The PDK used here is IHP SG13G2 with a modified .lib file: the timing, capacitance and power values were changed, while the .lef, .gds and wire RC files are unchanged. All results below are for the modified .lib, and differ from what the original PDK gives.

===== config.mk =====
export PLATFORM = ihp-sg13g2
export DESIGN_NAME = shop_cmd_framer
export DESIGN_NICKNAME = d
export VERILOG_FILES = /design/src/rtl/shop_cmd_framer.sv
export SDC_FILE = /design/constraint.sdc
export NUM_CORES = 1
export LEC_CHECK = 0
export BUFFER_PORTS_ARGS = -buffer_cell sg13g2_buf_2
export CORE_ASPECT_RATIO = 1.1
export CORE_UTILIZATION = 62
export DETAILED_ROUTE_END_ITERATION = 7
export LIB_FILES = /design/modified/sg13g2_stdcell_typ_1p20V_25C.lib
export PLACE_DENSITY = 0.87
export SYNTH_ARGS = -nofsm -noshare
export SYNTH_HDL_FRONTEND = slang
export SYNTH_SLANG_ARGS = --single-unit

===== constraint.sdc =====
create_clock -name i_clk -period 4.5 [get_ports i_clk]
set_clock_uncertainty 0.2 [all_clocks]
set_input_delay 0 -clock i_clk [delete_from_list [all_inputs] [get_ports i_clk]]
set_output_delay 0 -clock i_clk [all_outputs]
set_load 0.005 [all_outputs]

===== src/rtl/shop_cmd_framer.sv =====
// Purpose : frames "<hex user><SP><command><LF>" byte lines into the parallel user/command word for the shop.
// Latency : o_a/o_u update on the edge that accepts LF; o_rdy pulses for one cycle starting one edge later.
// Backpr. : o_byte_rdy drops for the 2 cycles after an accepted LF; upstream must hold its byte meanwhile.
//
// Ports:
//   i_clk, i_reset      clock (rising edge) and synchronous active-high reset
//   i_byte_vld, i_byte  ASCII byte stream; a byte transfers when i_byte_vld && o_byte_rdy
//   o_byte_rdy          framer can take a byte this cycle
//   o_u, o_a            user id and right-aligned, zero-padded command text of the last good line
//   o_rdy               one-cycle command strobe (o_u/o_a already stable for a full cycle)
//   o_err               one-cycle flag for a malformed or overlong line
module shop_cmd_framer #(
  parameter int          I_A_NUM_ASCII_CHARS = 7,
  parameter int          I_A_NUM_BITS        = I_A_NUM_ASCII_CHARS * 8,
  parameter int          I_U_NUM_BITS        = 4,
  parameter logic [7:0]  TERM_CHAR           = 8'h0A,
  parameter logic [7:0]  SEP_CHAR            = 8'h20
) (
  input  logic                    i_clk,
  input  logic                    i_reset,
  input  logic                    i_byte_vld,
  input  logic [7:0]              i_byte,
  output logic                    o_byte_rdy,
  output logic [I_U_NUM_BITS-1:0] o_u,
  output logic [I_A_NUM_BITS-1:0] o_a,
  output logic                    o_rdy,
  output logic                    o_err
);

  localparam int CW = $clog2(I_A_NUM_ASCII_CHARS + 1);

  typedef enum logic [2:0] {
    IDLE  = 3'd0,
    SEP   = 3'd1,
    CMD   = 3'd2,
    SETUP = 3'd3,
    PULSE = 3'd4,
    DRAIN = 3'd5
  } state_t;

  state_t                  state;
  logic [I_A_NUM_BITS-1:0] acc;
  logic [CW-1:0]           cnt;
  logic [I_U_NUM_BITS-1:0] u_acc;

  // Bit 4 flags a legal hex character, bits 3:0 carry its value.
  function automatic logic [4:0] hex_decode(input logic [7:0] c);
    logic [4:0] r;
    r = 5'd0;
    if (c >= 8'h30 && c <= 8'h39)      r = {1'b1, 4'(c - 8'h30)};
    else if (c >= 8'h41 && c <= 8'h46) r = {1'b1, 4'(c - 8'h37)};
    else if (c >= 8'h61 && c <= 8'h66) r = {1'b1, 4'(c - 8'h57)};
    return r;
  endfunction

  logic       xfer;
  logic [4:0] hex;
  logic       user_ok;
  logic       is_term;
  logic       is_sep;

  assign xfer    = i_byte_vld && o_byte_rdy;
  assign hex     = hex_decode(i_byte);
  // Narrow user fields reject hex digits that do not fit.
  assign user_ok = hex[4] && (int'(hex[3:0]) < (1 << I_U_NUM_BITS));
  assign is_term = (i_byte == TERM_CHAR);
  assign is_sep  = (i_byte == SEP_CHAR);

  always_ff @(posedge i_clk) begin
    if (i_reset) begin
      state      <= IDLE;
      acc        <= '0;
      cnt        <= '0;
      u_acc      <= '0;
      o_u        <= '0;
      o_a        <= '0;
      o_rdy      <= 1'b0;
      o_err      <= 1'b0;
      o_byte_rdy <= 1'b1;
    end else begin
      o_rdy      <= 1'b0;
      o_err      <= 1'b0;
      // Registered ready tracks the next state: only SETUP and PULSE stall input.
      o_byte_rdy <= 1'b1;
      case (state)
        IDLE: begin
          if (xfer) begin
            if (user_ok) begin
              u_acc <= hex[I_U_NUM_BITS-1:0];
              state <= SEP;
            end else if (!is_term) begin
              o_err <= 1'b1;
              state <= DRAIN;
            end
          end
        end
        SEP: begin
          if (xfer) begin
            if (is_sep) begin
              acc   <= '0;
              cnt   <= '0;
              state <= CMD;
            end else begin
              o_err <= 1'b1;
              // A terminator already ends the line, so there is nothing to drain.
              state <= is_term ? IDLE : DRAIN;
            end
          end
        end
        CMD: begin
          if (xfer) begin
            if (is_term) begin
              if (cnt == '0) begin
                o_err <= 1'b1;
                state <= IDLE;
              end else begin
                o_a        <= acc;
                o_u        <= u_acc;
                o_byte_rdy <= 1'b0;
                state      <= SETUP;
              end
            end else if (cnt == CW'(I_A_NUM_ASCII_CHARS)) begin
              o_err <= 1'b1;
              state <= DRAIN;
            end else begin
              acc <= {acc[I_A_NUM_BITS-9:0], i_byte};
              cnt <= cnt + CW'(1);
            end
          end
        end
        SETUP: begin
          // o_a/o_u have been stable for this whole cycle; strobe next.
          o_rdy      <= 1'b1;
          o_byte_rdy <= 1'b0;
          state      <= PULSE;
        end
        PULSE: begin
          state <= IDLE;
        end
        DRAIN: begin
          if (xfer && is_term) state <= IDLE;
        end
        default: begin
          state <= IDLE;
        end
      endcase
    end
  end

endmodule

===== ihp-sg13g2_excerpts/config.mk =====
# Some lines of ihp-sg13g2/config.mk
# A value set with ?= is a default, which the design's own settings replace.
export DONT_USE_CELLS += \
sg13g2_lgcp_1 \
sg13g2_sighold \
sg13g2_slgcp_1 \
sg13g2_dfrbp_2
export IO_PLACER_V ?= Metal2
export IO_PLACER_H ?= Metal3
export CORE_MARGIN ?= 17.5
export PLACE_DENSITY ?= 0.65
export MIN_ROUTING_LAYER    ?= Metal2
export MAX_ROUTING_LAYER    ?= Metal5

===== ihp-sg13g2_excerpts/tech.lef =====
# Some lines of ihp-sg13g2/lef/sg13g2_tech.lef
LAYER Metal1
  TYPE ROUTING ;
  DIRECTION HORIZONTAL ;
  PITCH 0.42 ;
  WIDTH 0.16 ;
END Metal1
LAYER Metal2
  TYPE ROUTING ;
  DIRECTION VERTICAL ;
  PITCH 0.48 ;
  WIDTH 0.20 ;
END Metal2
LAYER Metal3
  TYPE ROUTING ;
  DIRECTION HORIZONTAL ;
  PITCH 0.42 ;
  WIDTH 0.20 ;
END Metal3
LAYER Metal4
  TYPE ROUTING ;
  DIRECTION VERTICAL ;
  PITCH 0.48 ;
  WIDTH 0.20 ;
END Metal4
LAYER Metal5
  TYPE ROUTING ;
  DIRECTION HORIZONTAL ;
  PITCH 0.42 ;
  WIDTH 0.20 ;
END Metal5
# Some lines of ihp-sg13g2/lef/sg13g2_stdcell.lef
SITE CoreSite
  CLASS CORE ;
  SIZE 0.48 BY 3.78 ;
END CoreSite

===== ihp-sg13g2_excerpts/setRC.tcl =====
# Some lines of ihp-sg13g2/setRC.tcl
# Resistance in kohm and capacitance in pF, per um of wire. Final timing uses extracted values instead.
set_layer_rc -layer Metal2 -resistance 2.53519E-03 -capacitance 1.69121E-04
set_layer_rc -layer Metal3 -resistance 1.54329E-03 -capacitance 1.82832E-04
set_layer_rc -layer Metal4 -resistance 6.31424E-04 -capacitance 1.66454E-04
set_layer_rc -layer Metal5 -resistance 6.84051E-04 -capacitance 8.57431E-05
set_wire_rc -signal -resistance 2.07259E-03 -capacitance 1.73072E-04
set_wire_rc -clock -resistance 2.48603E-03 -capacitance 1.44812E-04

===== ihp-sg13g2_excerpts/modified/cells.lib =====
/* Modified .lib (not the original IHP SG13G2 values) */
/* An excerpt, not the whole library; the values are the modified ones that the flow read. It holds,
   for a selection of cell families, the type with the most total area after synthesis of the first
   run. It also covers part of the worst setup path after synthesis of the first run. Some of that
   path's arcs have their delay table, with only the index points near the path's slews and loads.
   Further tables are examples, with their first few index points only. Everything else is left out.
   */
/* /design/modified/sg13g2_stdcell_typ_1p20V_25C.lib (modified) */
library (sg13g2_stdcell_typ_1p20V_25C) {
  delay_model : table_lookup;
  capacitive_load_unit (1,pf);
  leakage_power_unit : "1pW";
  time_unit : "1ns";
  voltage_unit : "1V";
  nom_voltage : 1.2;
  power_lut_template (POWER_7x7ds1) {
    variable_1 : input_transition_time;
    variable_2 : total_output_net_capacitance;
  }
  lu_table_template (TIMING_DELAY_7x7ds1) {
    variable_1 : input_net_transition;
    variable_2 : total_output_net_capacitance;
  }
  power_lut_template (passive_POWER_7x1ds1) {
    variable_1 : input_transition_time;
  }
  cell (sg13g2_a21oi_1) {
    area : 9.072;
    cell_leakage_power : 264.442;
    pin (Y) {
      direction : "output";
      function : "!((A1*A2)+B1)";
      max_capacitance : 0.3;
      internal_power () {
        related_pin : "B1";
        rise_power (POWER_7x7ds1) {
          index_1 ("0.0186, 0.0966, 0.174");
          index_2 ("0.001, 0.0234, 0.039");
          values ( \
            "0.00165358, 0.00198351, 0.00195307", \
            "0.00160976, 0.00180001, 0.00183542", \
            "0.00172331, 0.00174356, 0.00178744" \
          );
        }
      }
    }
    pin (A1) {
      direction : "input";
      capacitance : 0.00328517;
    }
    pin (A2) {
      direction : "input";
      capacitance : 0.00332394;
    }
    pin (B1) {
      direction : "input";
      capacitance : 0.00313734;
    }
  }
  cell (sg13g2_a21oi_2) {
    area : 14.5152;
    pin (Y) {
      direction : "output";
      function : "!((A1*A2)+B1)";
      max_capacitance : 0.6;
      timing () {
        related_pin : "A1";
        timing_sense : negative_unate;
        timing_type : combinational;
        cell_rise (TIMING_DELAY_7x7ds1) {
          index_1 ("0.0186, 0.0966, 0.174");
          index_2 ("0.001, 0.0468, 0.078");
          values ( \
            "0.0405547, 0.169594, 0.255552", \
            "0.063933, 0.200348, 0.286743", \
            "0.0762276, 0.22612, 0.313602" \
          );
        }
      }
    }
    pin (A1) {
      direction : "input";
      capacitance : 0.00633621;
    }
    pin (A2) {
      direction : "input";
      capacitance : 0.00662751;
    }
    pin (B1) {
      direction : "input";
      capacitance : 0.00614772;
    }
  }
  cell (sg13g2_and2_1) {
    area : 9.072;
    cell_leakage_power : 364.667;
    pin (X) {
      direction : "output";
      function : "(A*B)";
      max_capacitance : 0.3;
      timing () {
        related_pin : "A";
        timing_sense : positive_unate;
        timing_type : combinational;
        cell_rise (TIMING_DELAY_7x7ds1) {
          index_1 ("0.0186, 0.0966");
          index_2 ("0.001, 0.0234");
          values ( \
            "0.0987833, 0.201272", \
            "0.146746, 0.250685" \
          );
        }
      }
    }
    pin (A) {
      direction : "input";
      capacitance : 0.00272054;
    }
    pin (B) {
      direction : "input";
      capacitance : 0.00271365;
    }
  }
  cell (sg13g2_buf_1) {
    area : 7.2576;
    cell_leakage_power : 153.341;
    pin (X) {
      direction : "output";
      function : "A";
      max_capacitance : 0.3;
    }
    pin (A) {
      direction : "input";
      capacitance : 0.00219549;
    }
  }
  cell (sg13g2_buf_8) {
    area : 23.5872;
    pin (X) {
      direction : "output";
      function : "A";
      max_capacitance : 2.4;
      timing () {
        related_pin : "A";
        timing_sense : positive_unate;
        timing_type : combinational;
        cell_rise (TIMING_DELAY_7x7ds1) {
          index_1 ("0.3294, 0.6408");
          index_2 ("0.001, 0.1872, 0.312");
          values ( \
            "0.126152, 0.192115, 0.227598", \
            "0.166365, 0.240164, 0.27507" \
          );
        }
      }
    }
    pin (A) {
      direction : "input";
      capacitance : 0.00830881;
    }
  }
  cell (sg13g2_dfrbpq_1) {
    area : 48.9888;
    cell_leakage_power : 1460.08;
    pin (Q) {
      direction : "output";
      function : "IQ";
      max_capacitance : 0.3;
      timing () {
        related_pin : "CLK";
        timing_sense : non_unate;
        timing_type : rising_edge;
        cell_rise (TIMING_DELAY_7x7ds1) {
          index_1 ("0.0186, 0.0966");
          index_2 ("0.001, 0.0234");
          values ( \
            "0.168817, 0.23928", \
            "0.209394, 0.280478" \
          );
        }
      }
    }
    pin (CLK) {
      direction : "input";
      capacitance : 0.00360058;
      internal_power () {
        rise_power (passive_POWER_7x1ds1) {
          index_1 ("0.0186, 0.0966, 0.174");
          values ( \
            "0.0114887, 0.0110869, 0.0111144" \
          );
        }
      }
    }
    pin (D) {
      direction : "input";
      capacitance : 0.00184551;
    }
    pin (RESET_B) {
      direction : "input";
      capacitance : 0.00661266;
    }
    ff (IQ,IQN) {
      clear : "RESET_B'";
      clocked_on : "CLK";
      next_state : "D";
    }
  }
  cell (sg13g2_inv_1) {
    area : 5.4432;
    cell_leakage_power : 121.596;
    pin (Y) {
      direction : "output";
      function : "!(A)";
      max_capacitance : 0.3;
      timing () {
        related_pin : "A";
        timing_sense : negative_unate;
        timing_type : combinational;
        cell_rise (TIMING_DELAY_7x7ds1) {
          index_1 ("0.0186, 0.0966");
          index_2 ("0.001, 0.0234, 0.039");
          values ( \
            "0.0242663, 0.100178, 0.151202", \
            "0.0470034, 0.150307, 0.203364" \
          );
        }
      }
    }
    pin (A) {
      direction : "input";
      capacitance : 0.00384238;
    }
  }
  cell (sg13g2_nand2_1) {
    area : 7.2576;
    cell_leakage_power : 160.054;
    pin (Y) {
      direction : "output";
      function : "!(A*B)";
      max_capacitance : 0.3;
      internal_power () {
        related_pin : "B";
        rise_power (POWER_7x7ds1) {
          index_1 ("0.0186, 0.0966");
          index_2 ("0.001, 0.0234");
          values ( \
            "0.0020716, 0.00222829", \
            "0.00190959, 0.00208372" \
          );
        }
      }
    }
    pin (A) {
      direction : "input";
      capacitance : 0.00352083;
    }
    pin (B) {
      direction : "input";
      capacitance : 0.00363331;
    }
  }
  cell (sg13g2_nand2_2) {
    area : 10.8864;
    pin (Y) {
      direction : "output";
      function : "!(A*B)";
      max_capacitance : 0.6;
      timing () {
        related_pin : "B";
        timing_sense : negative_unate;
        timing_type : combinational;
        cell_fall (TIMING_DELAY_7x7ds1) {
          index_1 ("0.0186, 0.0966, 0.174, 0.3294, 0.6408");
          index_2 ("0.001, 0.0468");
          values ( \
            "0.0268318, 0.106548", \
            "0.0458844, 0.136122", \
            "0.056581, 0.161362", \
            "0.0699502, 0.202801", \
            "0.0873192, 0.267584" \
          );
        }
      }
    }
    pin (A) {
      direction : "input";
      capacitance : 0.00682178;
    }
    pin (B) {
      direction : "input";
      capacitance : 0.00697002;
    }
  }
  cell (sg13g2_nor2_1) {
    area : 7.2576;
    cell_leakage_power : 120.239;
    pin (Y) {
      direction : "output";
      function : "!(A+B)";
      max_capacitance : 0.3;
    }
    pin (A) {
      direction : "input";
      capacitance : 0.00425695;
    }
    pin (B) {
      direction : "input";
      capacitance : 0.00408668;
    }
  }
  cell (sg13g2_nor3_1) {
    area : 9.072;
    pin (Y) {
      direction : "output";
      function : "!(A+B+C)";
      max_capacitance : 0.3;
      timing () {
        related_pin : "A";
        timing_sense : negative_unate;
        timing_type : combinational;
        cell_fall (TIMING_DELAY_7x7ds1) {
          index_1 ("0.0186, 0.0966, 0.174");
          index_2 ("0.001, 0.0234");
          values ( \
            "0.0411483, 0.116476", \
            "0.0873284, 0.185996", \
            "0.114673, 0.239442" \
          );
        }
      }
    }
    pin (A) {
      direction : "input";
      capacitance : 0.00421537;
    }
    pin (B) {
      direction : "input";
      capacitance : 0.00423116;
    }
    pin (C) {
      direction : "input";
      capacitance : 0.00405826;
    }
  }
  cell (sg13g2_o21ai_1) {
    area : 9.072;
    cell_leakage_power : 378.654;
    pin (Y) {
      direction : "output";
      function : "!((A1+A2)*B1)";
      max_capacitance : 0.3;
      timing () {
        related_pin : "A1";
        timing_sense : negative_unate;
        timing_type : combinational;
        cell_rise (TIMING_DELAY_7x7ds1) {
          index_1 ("0.0186, 0.0966, 0.174");
          index_2 ("0.001, 0.0234, 0.039");
          values ( \
            "0.0895676, 0.29966, 0.443519", \
            "0.127767, 0.343083, 0.48732", \
            "0.152605, 0.380245, 0.525011" \
          );
        }
      }
    }
    pin (A1) {
      direction : "input";
      capacitance : 0.00380985;
    }
    pin (A2) {
      direction : "input";
      capacitance : 0.00377488;
    }
    pin (B1) {
      direction : "input";
      capacitance : 0.00362688;
    }
  }
  cell (sg13g2_or4_1) {
    area : 14.5152;
    cell_leakage_power : 260.629;
    pin (X) {
      direction : "output";
      function : "(A+B+C+D)";
      max_capacitance : 0.3;
      timing () {
        related_pin : "A";
        timing_sense : positive_unate;
        timing_type : combinational;
        cell_rise (TIMING_DELAY_7x7ds1) {
          index_1 ("0.0186, 0.0966, 0.174");
          index_2 ("0.001, 0.0234");
          values ( \
            "0.068901, 0.139935", \
            "0.112843, 0.18372", \
            "0.143207, 0.215344" \
          );
        }
      }
    }
    pin (A) {
      direction : "input";
      capacitance : 0.00362299;
    }
    pin (B) {
      direction : "input";
      capacitance : 0.00349601;
    }
    pin (C) {
      direction : "input";
      capacitance : 0.00345015;
    }
    pin (D) {
      direction : "input";
      capacitance : 0.00333521;
    }
  }
  cell (sg13g2_tiehi) {
    area : 7.2576;
    cell_leakage_power : 135.294;
    pin (L_HI) {
      direction : "output";
      function : "1";
    }
  }
}

Results with the modified .lib:
# == Word level (Yosys, flattened, before mapping) ==
# Index checks and enable logic that the tools add are counted.
# word_totals
latch_bits,0
reg_bits,129
in_bits,11
memories,0
rom_bits,0
ramBits,0
out_inout_bits,63
# classes
add_sub_neg,4
bitwise_logic,1
shift,0
eq_ne,16
mul,0
div,0
n_reduce_logical,12
magnitude_cmp,6
n_mux,41
# ops
cell,n
two-way mux 56 bit,5
one-hot mux 56 bit (2 select lines),1
two-way mux 3 bit,15
">= comparator 8 x 7 -> 1 bit, second input constant",2
"less-or-equal comparator 8 x 7 -> 1 bit, second input constant",2
two-way mux 5 bit,3
one-hot mux 3 bit (5 select lines),1
"!= test 2 bit, second input constant",7
two-way mux 1 bit,12
AND reduction 6 bit,2
"equality test 8 x 4 -> 1 bit, second input constant",1
"equality test 8 x 6 -> 1 bit, second input constant",1
">= comparator 8 x 6 -> 1 bit, second input constant",1
"less-or-equal comparator 8 x 6 -> 1 bit, second input constant",1
"subtractor 4 x 3 -> 4 bit, second input constant",2
"equality test 3 x 2 -> 1 bit, second input constant",2
"equality test 3 bit, second input constant",2
logical NOT 3 bit,2
"!= test 3 bit, second input constant",2
one-hot mux 3 bit (2 select lines),1
logical AND 1 bit,5
AND reduction 4 bit,1
"subtractor 4 x 1 -> 4 bit, second input constant",1
"adder 3 x 1 -> 3 bit, second input constant",1
other kinds (7),7

# == Longest topological paths before layout ==
# Gate-level depths: netlist of the first run.
# logic_depth
word_depth,8
ltp_mapped,11

# == Worst setup path before layout of the first run ==
# OpenSTA, ideal clock, no wires.
# synth_timing
kind,register to register
startpoint,register cnt[2]
endpoint,register o_a[27]
path_buffers,1
path_stages_with_launch,8
slack_ns,2.835
setup_ns,0.137
arrival_time_ns,1.328
required_time_ns,4.163
path_cell_list,dfrbpq_1 > nor3_1 > nor2_1 > nand2_2 > nor3_2 > buf_8 > nand2_2 > a21oi_2
# synth_between
elab_chain_cells,3
# synth_rtl
item,line,rtl
"start, declared",43,logic [CW-1:0] cnt;
"start signal, assigned",127,cnt <= cnt + CW'(1);
logical NOT 3 bit,113,if (cnt == '0) begin
NOT 1 bit (no source line),n/a,
AND reduction 4 bit (no source line),n/a,
"end signal, assigned",76,o_a <= '0;
"end signal, assigned",117,o_a <= acc;
"end, declared",25,"output logic [I_A_NUM_BITS-1:0] o_a,"
# No other way between the ends.
# A chain may end at the register's enable or synchronous reset.

# == Final worst setup path of the first run ==
# layout_timing
startpoint,register cnt[0]
endpoint,register o_a[27]
# Same word-level chain as after synthesis.

# == The excerpt's cells in the synthesized netlist of the first run ==
# synth_cell_usage
lib_cell,n,total_area_um2
dfrbpq_1,129,6319.6
nand2_1,154,1117.7
a21oi_1,104,943.5
a21oi_2,30,435.5
nand2_2,34,370.1
buf_1,33,239.5
buf_8,9,212.3
o21ai_1,9,81.6
nor2_1,11,79.8
nor3_1,8,72.6
and2_1,5,45.4
or4_1,2,29.0
inv_1,5,27.2
tiehi,1,7.3
other types (16),113,1130.3
all cells,647,11111.3

# == Slew, load and delay along the worst setup path after synthesis of the first run ==
# OpenSTA, ideal clock, no wires.
# synth_launch
kind,register to register
launch_clock_arrival_ns,0.0000
# synth_arcs
lib_cell,pins,edge_in_out,input_slew_ns,load_cap_pF,arc_delay_ns
dfrbpq_1,CLK to Q,rise to rise,0.0000,0.0191,0.2158
nor3_1,A to Y,rise to fall,0.0934,0.0108,0.1279
nor2_1,B to Y,fall to rise,0.0897,0.0144,0.2108
nand2_2,B to Y,rise to fall,0.2108,0.0111,0.0844
nor3_2,C to Y,fall to rise,0.0533,0.0507,0.4198
buf_8,A to X,rise to rise,0.5112,0.0726,0.1768
nand2_2,B to Y,rise to fall,0.0543,0.0064,0.0455
a21oi_2,A1 to Y,fall to rise,0.0330,0.0018,0.0472
# synth_path_end
arrival_time_ns,1.3283
required_time_ns,4.1630
slack_ns,2.8348

Results with the modified .lib:
==> results of run 1 <==
## cells in the mapped netlist
library cell	number
nor3_2	3
nand3b_1	3
nor2_2	2
tiehi	1
buf_2	11
buf_8	9
buf_4	3
nand2_1	154
a22oi_1	1
nand2b_1	9
or4_1	2
nor3_1	8
o21ai_1	9
a221oi_1	3
nand4_1	2
nand3_1	62
nand2_2	34
or4_2	1
and3_1	2
a21o_1	1
and2_1	5
or3_1	1
a21oi_2	30
nor4_1	5
nor2b_1	4
a21oi_1	104
buf_1	33
dfrbpq_1	129
nor2_1	11
inv_1	5
## timing repair
| item | in CTS | in global routing |
|---|---|---|
| gates resized for setup | 0 | 0 |
| setup endpoints to repair | 0 | 0 |
| hold endpoints to repair | 58 | 0 |
| hold buffers | 19 | 0 |
## cell type report
| cell class | instances | area, µm² |
|---|---|---|
| sequential | 129 | 6320 |
| multi-input combinational | 456 | 4162 |
| fill | 680 | 3522 |
| timing repair buffer | 162 | 1481 |
| tie | 129 | 936.2 |
| clock buffer | 49 | 856.4 |
| inverter | 5 | 27.22 |
| clock inverter | 1 | 5.443 |
## tightest hold or removal path: stages
cell           delay, ns
dlygate4sd3_1       0.30
buf_2               0.07
buf_1               0.12
nand3_1             0.05
a21oi_1             0.06
## state kept, by name (all words and copies together) (netlist names)
register	flops
acc	56
o_a	56
o_u	4
u_acc	4
cnt	3
state	3
o_byte_rdy	1
o_err	1
o_rdy	1
## cell families after synthesis
group	count (synthesis)	synth area share
AND/OR/NAND/NOR	308	0.2371
buffers and inverters	61	0.05601
flip-flops	129	0.5687
other	1	0.0006532
AO/OA/AOI/OAI	148	0.1375
## how the worst min path moves through the flow
| stage | from | endpoint | slack, ns | cells past startpoint |
|---|---|---|---|---|
| after floorplan | i_byte[4] | acc[4] | -0.09 | 2 |
| after CTS | i_byte[1] | acc[1] | 0.06 | 5 |
| final | i_byte[1] | acc[1] | 0.09 | 5 |
| after detailed placement | i_reset | state[0] | -0.05 | 2 |
| after global routing | i_byte[1] | acc[1] | 0.08 | 5 |
| after global placement | i_reset | state[0] | -0.06 | 2 |
## per-stage QoR
stage	instances	hold WS (ns)	power [mW]	worst slack, ns
floorplan	775	-0.08899	1.683	2.835
global placement	862	-0.05696	1.694	2.221
detailed placement	862	-0.05367	1.696	2.139
CTS	931	0.06065	2.433	2.139
global route	931	0.07632	2.503	1.938
finish	931	0.09053	2.436	2.126
## power by group through the flow
stage / combinational [mW] / clock (mW) / sequential [mW]
finish: 0.0736 / 0.743 / 1.62
global route: 0.0804 / 0.804 / 1.62
CTS: 0.0687 / 0.745 / 1.62
detailed placement: 0.0609 / 0 / 1.63
global placement: 0.0589 / 0 / 1.63
floorplan: 0.0497 / 0 / 1.63
## routing by layer
metal   up-vias  global-route usage  share of wire  routed length, µm
Metal3      212              0.1409           0.38               8485
Metal4        4                   0          0.049               1075
Metal1     2729                   -              -                  -
Metal2     2521              0.3103           0.57              12560
Metal5        -                   0        0.00054                 12
==> run summary, run 1 <==
The flow ran to the end, but the final reports show violations. The final reports fail on fanout limit. The number of max-fanout violations in the final report is 1. The clock network fraction of design power came out at 0.305.

The largest vdd supply drop is 2.332 mV. The stage delay of the slowest cell on the critical path came out at 0.47 ns. The die covers 28530 µm². The via count came out at 5466. The initialized floorplan defines 36 standard-cell rows. At the worst endpoint, the arrival time is 2.38 ns. Of the synthesized area, sequential elements account for 0.5687. The post-synthesis average cell area is 17.17 µm². After detailed routing, the number of remaining DRC violations is 0.

For the final routed database, the setup TNS stands at 0 ns. Yosys attributes the largest share of cell area to dfrbpq_1 57%, nand2_1 10%, a21oi_1 8.5%, nand3_1 5.1%, a21oi_2 3.9%. In this run the worst setup path terminates at o_a[27]. The instance area at placement came out at 12620 µm². The worst reg2reg path startpoint is cnt[0]. The detail route stage leaves a number of antenna-violating nets equal to 0. The critical path buffer and inverter count came out at 3.

The worst-case clock buffer depth is 3. The power spent charging and discharging nets is 0.4251 mW. Counting flops and latches in the post-synthesis netlist gives 129. The proportion of layout cells with a drive suffix above 1 came out at 0.2062. The initial cell density of the core is 0.6419.

The core region is 17310 µm². The number of global-route vias before repair was 5446. Traced cell by cell, the critical path runs through nor3_1, nor2_1, nand2_2, nor3_2, buf_1, buf_1, buf_1, nand2_2, a21oi_2. The share of total power in combinational logic came out at 0.030.

The kind of start point of the critical path is a register. Once layout is complete, the utilization of the core stands at 0.7965. The switching power as a share of total power came out at 0.1745. Of the total power, registers draw 0.665. The global-route usage over all layers came out at 0.1081. The final net count came out at 943.

For this design, the slowest cell found on the critical path is nor3_2. Synthesis produced 647 cells. Clock latency on the worst-skew pair, taken at its later pin, is 0.34 ns. The number of failing hold endpoints at the final stage was 0. Data on the critical path is required at its endpoint by 4.51 ns. The tightest min-delay check is of the in2reg type. The most numerous cell type found on the critical path is buf_1. TritonCTS built the clock tree. At the end of routability-driven placement, the weighted congestion stood at 0.5284.

The flow inserted 0 tap cells. In the layout the commonest cells are 154 x nand2_1, 129 x dfrbpq_1, 129 x tiehi, 104 x a21oi_1, 73 x buf_2. The beginning of the critical path is cnt[0]. The power density of the placed cells came out at 176.7 nW/µm². In this run the cell area of the synthesized design comes to 11110 µm². The capturing element type of the critical path is a register. The aggregate routed wire length came out at 22140 µm. The number of different library cells in the post-synthesis netlist is 30. The largest total area in the synthesized netlist belongs to dfrbpq_1.

The number of DRC markers after the initial detailed-route iteration came out at 432. The tree is rooted in a buf_4. Leaving out fill and tap cells, the most frequent cell in the layout is nand2_1.

The total inserted antenna cells is 0. The critical path runs through a total of 9 cells. The slack of the worst reg-to-reg path is 2.13 ns. The highest fanout seen on the critical path came out at 8. The horizontal die dimension is 162.6 µm. The minimum clock period after layout is 2.374 ns. Of the available clock period, the critical path in the final layout requires 0.5275.

The worst reg-to-reg path cell count is 9. The headroom to the max-slew limit came out at 0.7736. The initial antenna violation count came out at 0. The half-perimeter wire length after detailed placement is 16270 µm. In the routed layout, each cell is associated on average with a via count of 5.871. The internal power of the cells came out at 2.010 mW.

The number of max-cap violations came out at 0. The average wire per standard cell is 23.78 µm. The tree built by TritonCTS fans out to 129 sinks. The worst register-to-register path ends at o_a[27]. For this run, the number of Yosys warnings is 1.

Port buffering added 73 buffers. The depth of the CTS H-tree is 5. Clock-pin slew was measured on the worst setup and hold paths at 0.03 ns. The number of top-level design ports came out at 74. The global-route congestion overflow total is 0.

The static leakage power came out at 688.1 nW. The first global-routing pass estimated 35700 µm of wire. Setup repair after global routing left no endpoint under its margin. The number of pins exceeding their max-slew limit in the final report came out at 0. The kind of cell with the highest combined delay along the critical path is simple AND/OR/NAND/NOR gates.

The maximum clock frequency came out at 421.3 MHz. The clock buffer count from CTS is 49. The number of buffers inserted to repair setup after CTS is 0.

The critical path is of the reg2reg type. Entering global routing, the biggest net connects 17 pins. The first-pass iteration count of the detailed router is 4. The area share of the largest cell type after synthesis came out at 0.5687. The area of all placed cells without fillers is 13790 µm². Setup violations remaining at the end of the flow were counted as 0. The y dimension of the die is 175.4 µm. The relative area change from synthesis to final layout came out at 24.09%. The slew at the pin closest to its max-slew limit is 0.5678 ns.
No activity file was read; power rests on OpenSTA's default activity.
==> inputs of run 2 (changes only) <==
--- a/config.mk
+++ b/config.mk
@@ -5,12 +5,13 @@
 export SDC_FILE = /design/constraint.sdc
 export NUM_CORES = 1
 export LEC_CHECK = 0
+export ABC_AREA = 1
 export BUFFER_PORTS_ARGS = -buffer_cell sg13g2_buf_2
 export CORE_ASPECT_RATIO = 1.1
-export CORE_UTILIZATION = 62
+export CORE_UTILIZATION = 59
 export DETAILED_ROUTE_END_ITERATION = 7
 export LIB_FILES = /design/modified/sg13g2_stdcell_typ_1p20V_25C.lib
-export PLACE_DENSITY = 0.87
+export PLACE_DENSITY = 0.82
 export SYNTH_ARGS = -nofsm -noshare
 export SYNTH_HDL_FRONTEND = slang
 export SYNTH_SLANG_ARGS = --single-unit
==> constraint.sdc (replaced) <==
create_clock -name i_clk -period 2.4 [get_ports i_clk]
set_clock_uncertainty 0.2 [all_clocks]
set_input_delay 0 -clock i_clk [delete_from_list [all_inputs] [get_ports i_clk]]
set_output_delay 0 -clock i_clk [all_outputs]
set_load 0.005 [all_outputs]
Results with the modified .lib:
==> run summary, run 2 <==
The minimum clock period after layout is 2.194 ns. The critical path data arrival time is 2.15 ns (-0.23 ns). The initial antenna violation count was 0 (unchanged). The slew at the pin closest to its max-slew limit came out at 0.3149 ns (-0.2529 ns). The number of sinks on the clock net came to 129 (unchanged). The checks that failed: fanout limit. The number of remaining DRC errors was 0 (unchanged). The highest signal layer in the routed design is Metal5.

The number of global-route vias before repair was 6047 (+11%). The worst reg-to-reg path cell count is 10 (+1). The post-route fraction of the period consumed by the critical path is 0.9143. The half-perimeter wire length after detailed placement came out at 16520 µm (+1.5%). Sorting the synthesized cells by area gives the leading types as dfrbpq_1 51%, nand2_1 13%, a21oi_1 8.0%, nand4_1 5.3%, inv_1 4.3%. The number of non-filler instances in the completed layout is 1119 (+20%). The power spent charging and discharging nets is 1.196 mW (+180%). The register bit total from synthesis is 129 (unchanged). The stage delay of the slowest cell on the critical path came out at 0.31 ns (-0.16 ns). The number of cells in the design after placement came out at 1043 (+21%). The share of total power in combinational logic came out at 0.077 (+0.047). The average wire per standard cell was 20.32 µm (-15%). The run finished, with violations left. The internal power of the cells was 4.559 mW (+130%). The number of max-fanout violations in the final report was 1 (unchanged).

The static leakage power came to 848.0 nW (+23%). The initial cell density of the core is 0.6073 (-0.03461). Setup repair after global routing left no endpoint under its margin. The first-pass GRT wire length is 37380 µm (+4.7%). The slowest cell on the critical path is dlygate4sd3_1.

The clock buffer count from CTS is 49 (unchanged). The tap cell count came out at 0 (unchanged). The overall power after layout is 5.756 mW (+140%).

The worst reg2reg path startpoint is state[0]. The number of failing hold endpoints at the final stage came out at 0 (unchanged). The horizontal die dimension is 172.6 µm (+6.1%). The clock network fraction of design power is 0.388 (+0.083). The sum of Metal3 wire segment lengths after detailed routing came out at 9245 µm (+9.0%). The cell family with the largest share of critical-path delay is buffers and inverters. The number of different library cells in the post-synthesis netlist was 23 (-23%).

The minimum setup slack in the final design came out at 0.2058 ns (-1.920 ns). The depth of the CTS H-tree is 5 (unchanged). The clock network latency to the later pin of the worst-skew pair is 0.29 ns (-0.05 ns).

The flip-flop cell with the highest count after synthesis is dfrbpq_1. The library cell used most frequently in the layout, excluding fill and tap cells, is nand2_1. The average vias per placed instance came out at 5.374 (-8.5%). The worst flop-to-flop path endpoint is acc[6]. The Metal2 layer wirelength in the final routing came to 12600 µm (+0.26%). The number of max-cap violations is 0 (unchanged). The post-synthesis average cell area was 14.93 µm² (-13%).

The global-route congestion overflow total came to 0 (unchanged). The number of nets with antenna violations after routing came to 0 (unchanged). The worst setup path is launched from an input pin. The share of the yosys chip area belonging to registers is 0.5142 (-0.05458).

The area share of the largest cell type after synthesis is 0.5142 (-0.05458). The site row count is 39 (+8.3%). Among all cell types in the netlist, the one instantiated most often is nand2_1. The capturing element type of the critical path is a register. The headroom to the max-slew limit came out at 0.8744 (+0.1009). The number of pins exceeding their max-slew limit in the final report came to 0 (unchanged).

The slack of the worst reg-to-reg path came out at 0.39 ns (-1.74 ns). The worst-case clock buffer depth came to 3 (unchanged). The final net count was 1131 (+20%). The share of the core filled with cells came out at 0.7729 (-0.02363).

The post-synth design cell area is 12290 µm² (+11%). The count of input and output buffers is 73 (unchanged). The die area was 32170 µm² (+13%). The power density of the placed cells was 368.0 nW/µm² (+110%). The biggest area contributor in the post-synthesis netlist is dfrbpq_1. The cell repeated most along the worst path is dlygate4sd3_1.

The number of DRC markers after the initial detailed-route iteration came out at 392 (-9.3%). The worst setup path is of the in2reg kind. The proportion of layout cells with a drive suffix above 1 is 0.1618 (-0.04448). Ranked by instance count, the synthesized netlist is headed by 228 x nand2_1, 129 x dfrbpq_1, 109 x a21oi_1. The maximum clock frequency came out at 455.7 MHz. The most critical setup path has its startpoint at i_byte[6]. The worst endpoint required time is 2.36 ns (-2.15 ns). The total inserted antenna cells is 0 (unchanged). The y dimension of the die came out at 186.4 µm (+6.3%). The path class of the lowest-slack min-delay path is in2reg. TritonCTS built the clock tree.

The switching power as a share of total power came out at 0.2078 (+0.03326). The number of buffers inserted to repair setup after CTS is 0 (unchanged). The routed wire length on Metal4 is 879 µm (-18%). The count of filler cells inserted in the layout is 858 (+26%). The clock-pin slew on the worst setup and hold paths came out at 0.02 ns (about the same). The sum of negative setup slack is 0 ns (unchanged).

The relative area change from synthesis to final layout is 27.27%. The post-place setup slack came out at 0.5586 ns (-1.580 ns). The largest net degree at the start of global routing came out at 17 (unchanged).

The gate count after technology mapping is 823 (+27%). The largest registers in the layout are acc: 56 flops, o_a: 56 flops. The critical path buffer and inverter count came out at 8 (+5).

The library cells used most frequently in the layout, excluding fill and tap cells, are 228 x nand2_1, 129 x dfrbpq_1, 129 x tiehi, 109 x a21oi_1, 98 x inv_1. The final RePlAce weighted congestion came out at 0.4727 (-11%). The highest fanout seen on the critical path came out at 5 (-3).

The largest vdd supply drop is 4.353 mV (+87%). Walking the worst path, the cells encountered are dlygate4sd3_1, buf_2, inv_1, nand3_1, inv_1, nand3_1, nand2b_1, dlygate4sd3_1, nand2_1, dlygate4sd3_1, nand2_1, dlygate4sd3_1, a21oi_1, dlygate4sd3_1. The number of top-level design ports is 74 (unchanged). The aggregate routed wire length is 22730 µm (+2.7%). The clock root buffer is buf_8.

The first-pass iteration count of the detailed router is 5 (+1). The setup violation total in the final timing report is 0 (unchanged). The global-route usage over all layers is 0.09959 (-0.008531). The critical path ends at u_acc[0]. The number of cells on the critical path is 14 (+5). The sequential power share came out at 0.535 (-0.130). The core area is 20240 µm² (+17%). The synthesis warning total is 1 (unchanged). The via count came to 6014 (+10%).
[run 2: cell type report]
cell class | instances | area [µm²] | share of cell area
sequential | 129 | 6320 | 0.4040
tie | 129 | 936.2 | 0.05985
clock buffer | 49 | 1504 | 0.09616
inverter | 110 | 647.7 | 0.04141
clock inverter | 1 | 5.443 | 0.0003480
multi-input combinational | 518 | 4529 | 0.2895
timing repair buffer | 183 | 1700 | 0.1087
[run 2: power groups by stage]
stage	combinational (mW)	clock, mW	sequential (mW)
floorplan	0.385	0	3.08
global placement	0.409	0	3.10
detailed placement	0.414	0	3.10
CTS	0.430	2.25	3.08
global route	0.497	2.35	3.08
finish	0.443	2.23	3.08
[run 2: tightest hold or removal path, stage by stage]
cell and delay, ns:
dlygate4sd3_1 0.29, buf_2 0.07, buf_1 0.13, a21oi_1 0.05
[run 2: timing repair]
action                    4_1_cts  5_1_grt
hold buffers                   26        0
gates resized for setup         0        0
hold endpoints to repair       41        0
[run 2: kinds of logic after synthesis]
group                  Yosys count  synth area share
XOR/XNOR                         1          0.001181
other                            1         0.0005905
buffers and inverters          175            0.1168
flip-flops                     129            0.5142
AND/OR/NAND/NOR                396            0.2733
AO/OA/AOI/OAI                  121           0.09404
[run 2: worst min path at each step]
| stage | to | start | slack [ns] | depth (start not counted) |
|---|---|---|---|---|
| 2_1_floorplan | o_err | o_err | -0.03 | 0 |
| 3_3_place_gp | o_a[46] | i_reset | -0.04 | 2 |
| 3_5_place_dp | u_acc[0] | i_reset | -0.05 | 2 |
| 4_1_cts | o_a[44] | i_reset | 0.08 | 4 |
| 5_1_grt | o_a[44] | i_reset | 0.11 | 4 |
| 6_report | o_a[44] | i_reset | 0.10 | 4 |
[run 2: through the flow]
stage               hold WS (ns)  area [µm²]
floorplan               -0.03249       13220
global placement        -0.04301       13710
detailed placement      -0.04715       13710
CTS                      0.08188       15640
global route              0.1114       15640
finish                    0.1031       15640
[run 2: layer usage]
metal | global-route usage | up-vias
Metal5 | 0 | -
Metal3 | 0.1423 | 161
Metal4 | 0.002388 | 2
Metal1 | - | 3193
Metal2 | 0.2669 | 2658
==> inputs of run 3 (changes only) <==
--- a/config.mk
+++ b/config.mk
@@ -8,10 +8,11 @@
 export ABC_AREA = 1
 export BUFFER_PORTS_ARGS = -buffer_cell sg13g2_buf_2
 export CORE_ASPECT_RATIO = 1.1
-export CORE_UTILIZATION = 59
+export CORE_UTILIZATION = 60
+export CTS_BUF_LIST = sg13g2_buf_2 sg13g2_buf_4 sg13g2_buf_8
 export DETAILED_ROUTE_END_ITERATION = 7
 export LIB_FILES = /design/modified/sg13g2_stdcell_typ_1p20V_25C.lib
-export PLACE_DENSITY = 0.82
+export PLACE_DENSITY = 0.83
 export SYNTH_ARGS = -nofsm -noshare
 export SYNTH_HDL_FRONTEND = slang
 export SYNTH_SLANG_ARGS = --single-unit
Results with the modified .lib:
==> run summary, run 3 (synthesized netlist as in run 2, its figures left out) <==
The largest net degree at the start of global routing came out at 17 (unchanged). The site row count came out at 39 (unchanged). The first-pass GRT wire length was 35960 µm (-3.8%). The total inserted antenna cells came out at 0 (unchanged). The share of total power in combinational logic came out at 0.082 (+0.005). The sequential power share came out at 0.577 (+0.042). The final RePlAce weighted congestion came out at 0.4698 (-0.61%).

The number of remaining DRC errors is 0 (unchanged). The capturing element type of the critical path is a register. The number of DRC markers after the initial detailed-route iteration came out at 347 (-11%). The tap cell count is 0 (unchanged).

The global-route usage over all layers is 0.09590 (-0.003686). The static leakage power is 849.9 nW (+0.22%). The first-pass iteration count of the detailed router is 4 (-1). The critical path data arrival time is 1.81 ns (-0.34 ns).

The path class of the tightest hold or removal check is reg2reg. The average vias per placed instance came out at 5.345 (-0.55%). The number of max-fanout violations in the final report is 1 (unchanged). The clock-pin slew on the worst setup and hold paths is 0.02 ns (about the same).

The relative area change from synthesis to final layout came out at 22.85%. The slew at the pin closest to its max-slew limit is 0.2516 ns (-0.06321 ns). The internal power of the cells is 4.224 mW (-7.3%). The number of global-route vias before repair came to 5931 (-1.9%). The horizontal die dimension came out at 171.5 µm (-0.67%). The minimum clock period after layout came out at 1.914 ns (-0.2798 ns). The switching power as a share of total power is 0.2084 (+0.0006429). The path with the worst hold slack has its endpoint at acc[50]. The clock network fraction of design power came out at 0.341 (-0.047). The worst flop-to-flop path endpoint is acc[33]. The number of pins exceeding their max-slew limit in the final report came to 0 (unchanged). The overall power after layout came out at 5.337 mW (-7.3%). The power spent charging and discharging nets came out at 1.112 mW (-7.0%). The half-perimeter wire length after detailed placement is 16260 µm (-1.6%). The worst reg2reg path startpoint is state[0].

The maximum clock frequency came out at 522.3 MHz (+15%). The kind of start point of the critical path is a register. The worst endpoint required time came out at 2.29 ns (-0.07 ns). The number of failing hold endpoints at the final stage came out at 0 (unchanged). The post-cts gate resize count is 0 (unchanged). The sum of negative setup slack came out at 0 ns (unchanged). The largest registers in the layout are acc: 56 flops, o_a: 56 flops.

The checks that failed: fanout limit. In the layout the commonest cells are 228 x nand2_1, 129 x dfrbpq_1, 129 x tiehi, 109 x a21oi_1, 98 x inv_1. The y dimension of the die was 185.1 µm (-0.68%). The number of max-cap violations is 0 (unchanged). The proportion of layout cells with a drive suffix above 1 came out at 0.1643 (+0.002508). The worst hold path depth came to 2 (-2). The count of filler cells inserted in the layout came out at 931 (+8.5%). The worst reg-to-reg path cell count is 11 (+1).

The most common library cell in the layout ignoring fill and taps is nand2_1. The slack of the worst reg-to-reg path came out at 0.49 ns (+0.10 ns). The number of sinks on the clock net is 129 (unchanged).

The number of top-level design ports came out at 74 (unchanged). The average wire per standard cell is 19.58 µm (-3.6%). The initial antenna violation count is 0 (unchanged). The count of input and output buffers is 73 (unchanged).

The power density of the placed cells is 353.5 nW/µm² (-3.9%). The initial cell density of the core is 0.6138 (+0.006438). The global-route congestion overflow total was 0 (unchanged). The worst-case clock buffer depth is 3 (unchanged).

The worst hold path begins at acc[50]. The root buffer cell chosen for the clock tree is buf_8. The core area came to 20030 µm² (-1.0%).

The clock buffer count from CTS is 49 (unchanged). The highest fanout seen on the critical path is 8 (+3). The number of non-filler instances in the completed layout came out at 1108 (-0.98%). TritonCTS built the clock tree. The aggregate routed wire length came out at 21700 µm (-4.6%).

The clock network latency to the later pin of the worst-skew pair came out at 0.24 ns (-0.05 ns). The headroom to the max-slew limit came to 0.8996 (+0.02521). The depth of the CTS H-tree is 5 (unchanged). The via count is 5922 (-1.5%). The setup violation total in the final timing report came to 0 (unchanged). The post-route fraction of the period consumed by the critical path is 0.7977 (-0.1166). The die area came out at 31740 µm² (-1.3%).

The number of cells in the design after placement came out at 1046 (+0.29%). The worst setup path is of the reg2reg kind. Setup repair after global routing left no endpoint under its margin. The final net count came out at 1120 (-0.97%). The number of nets with antenna violations after routing came out at 0 (unchanged). The largest vdd supply drop came to 4.475 mV (+2.8%). The flow ran to the end, but the final reports show violations.
run 3: worst max-delay path by stage:
stage	start	to	slack, ns	depth (start not counted)
after global placement	state[0]	acc[32]	0.58	11
after detailed placement	state[0]	acc[35]	0.53	11
after CTS	state[0]	acc[37]	0.49	11
final	state[0]	acc[33]	0.49	11
after floorplan	state[2]	acc[29]	1.15	11
after global routing	state[0]	acc[37]	0.35	11
run 3: repair_timing:
item                      4_1_cts  5_1_grt
setup buffers                   0        0
hold endpoints to repair       50        0
hold buffers                   12        0
run 3: power by group through the flow:
| stage | clock (mW) | sequential [mW] | combinational (mW) |
|---|---|---|---|
| final | 1.82 | 3.08 | 0.440 |
| after global routing | 1.93 | 3.08 | 0.486 |
| after CTS | 1.84 | 3.08 | 0.430 |
| after detailed placement | 0 | 3.10 | 0.420 |
| after global placement | 0 | 3.10 | 0.414 |
| after floorplan | 0 | 3.08 | 0.385 |
run 3: critical path, stage by stage (launching register included):
cell and delay, ns:
dfrbpq_1 0.29, inv_4 0.07, nand3_1 0.21, inv_4 0.07, buf_1 0.13, buf_1 0.16
buf_1 0.14, buf_1 0.16, nand2_1 0.07, inv_1 0.08, nand4_1 0.11, a21oi_1 0.09
run 3: routing by layer:
layer / vias up / global-route usage / routed length (µm) / share of wire
Metal1: 3182 / - / - / -
Metal2: 2590 / 0.2601 / 12290 / 0.57
Metal5: - / 0 / 19 / 0.00088
Metal3: 146 / 0.1363 / 8688 / 0.40
Metal4: 4 / 0 / 694 / 0.032
run 3: cell type report:
class	count	area, µm²	share of cell area
inverters	110	647.7	0.04290
repair buffers	172	1506	0.09974
clock inverters	1	5.443	0.0003605
multi-input cells	518	4529	0.2999
tie cells	129	936.2	0.06200
clock buffers	49	1156	0.07654
flip-flops and latches	129	6320	0.4185
run 3: stage by stage:
stage               instance area (µm²)  hold slack, ns  setup WS (ns)  utilization
floorplan                         13220        -0.03249          1.151            -
global placement                  13740         0.02317         0.5829       0.6862
detailed placement                13740         0.02177         0.5267       0.6862
CTS                               15100          0.1106         0.4939       0.7540
global route                      15100          0.1233         0.3451       0.7540
finish                            15100          0.1066         0.4856       0.7540
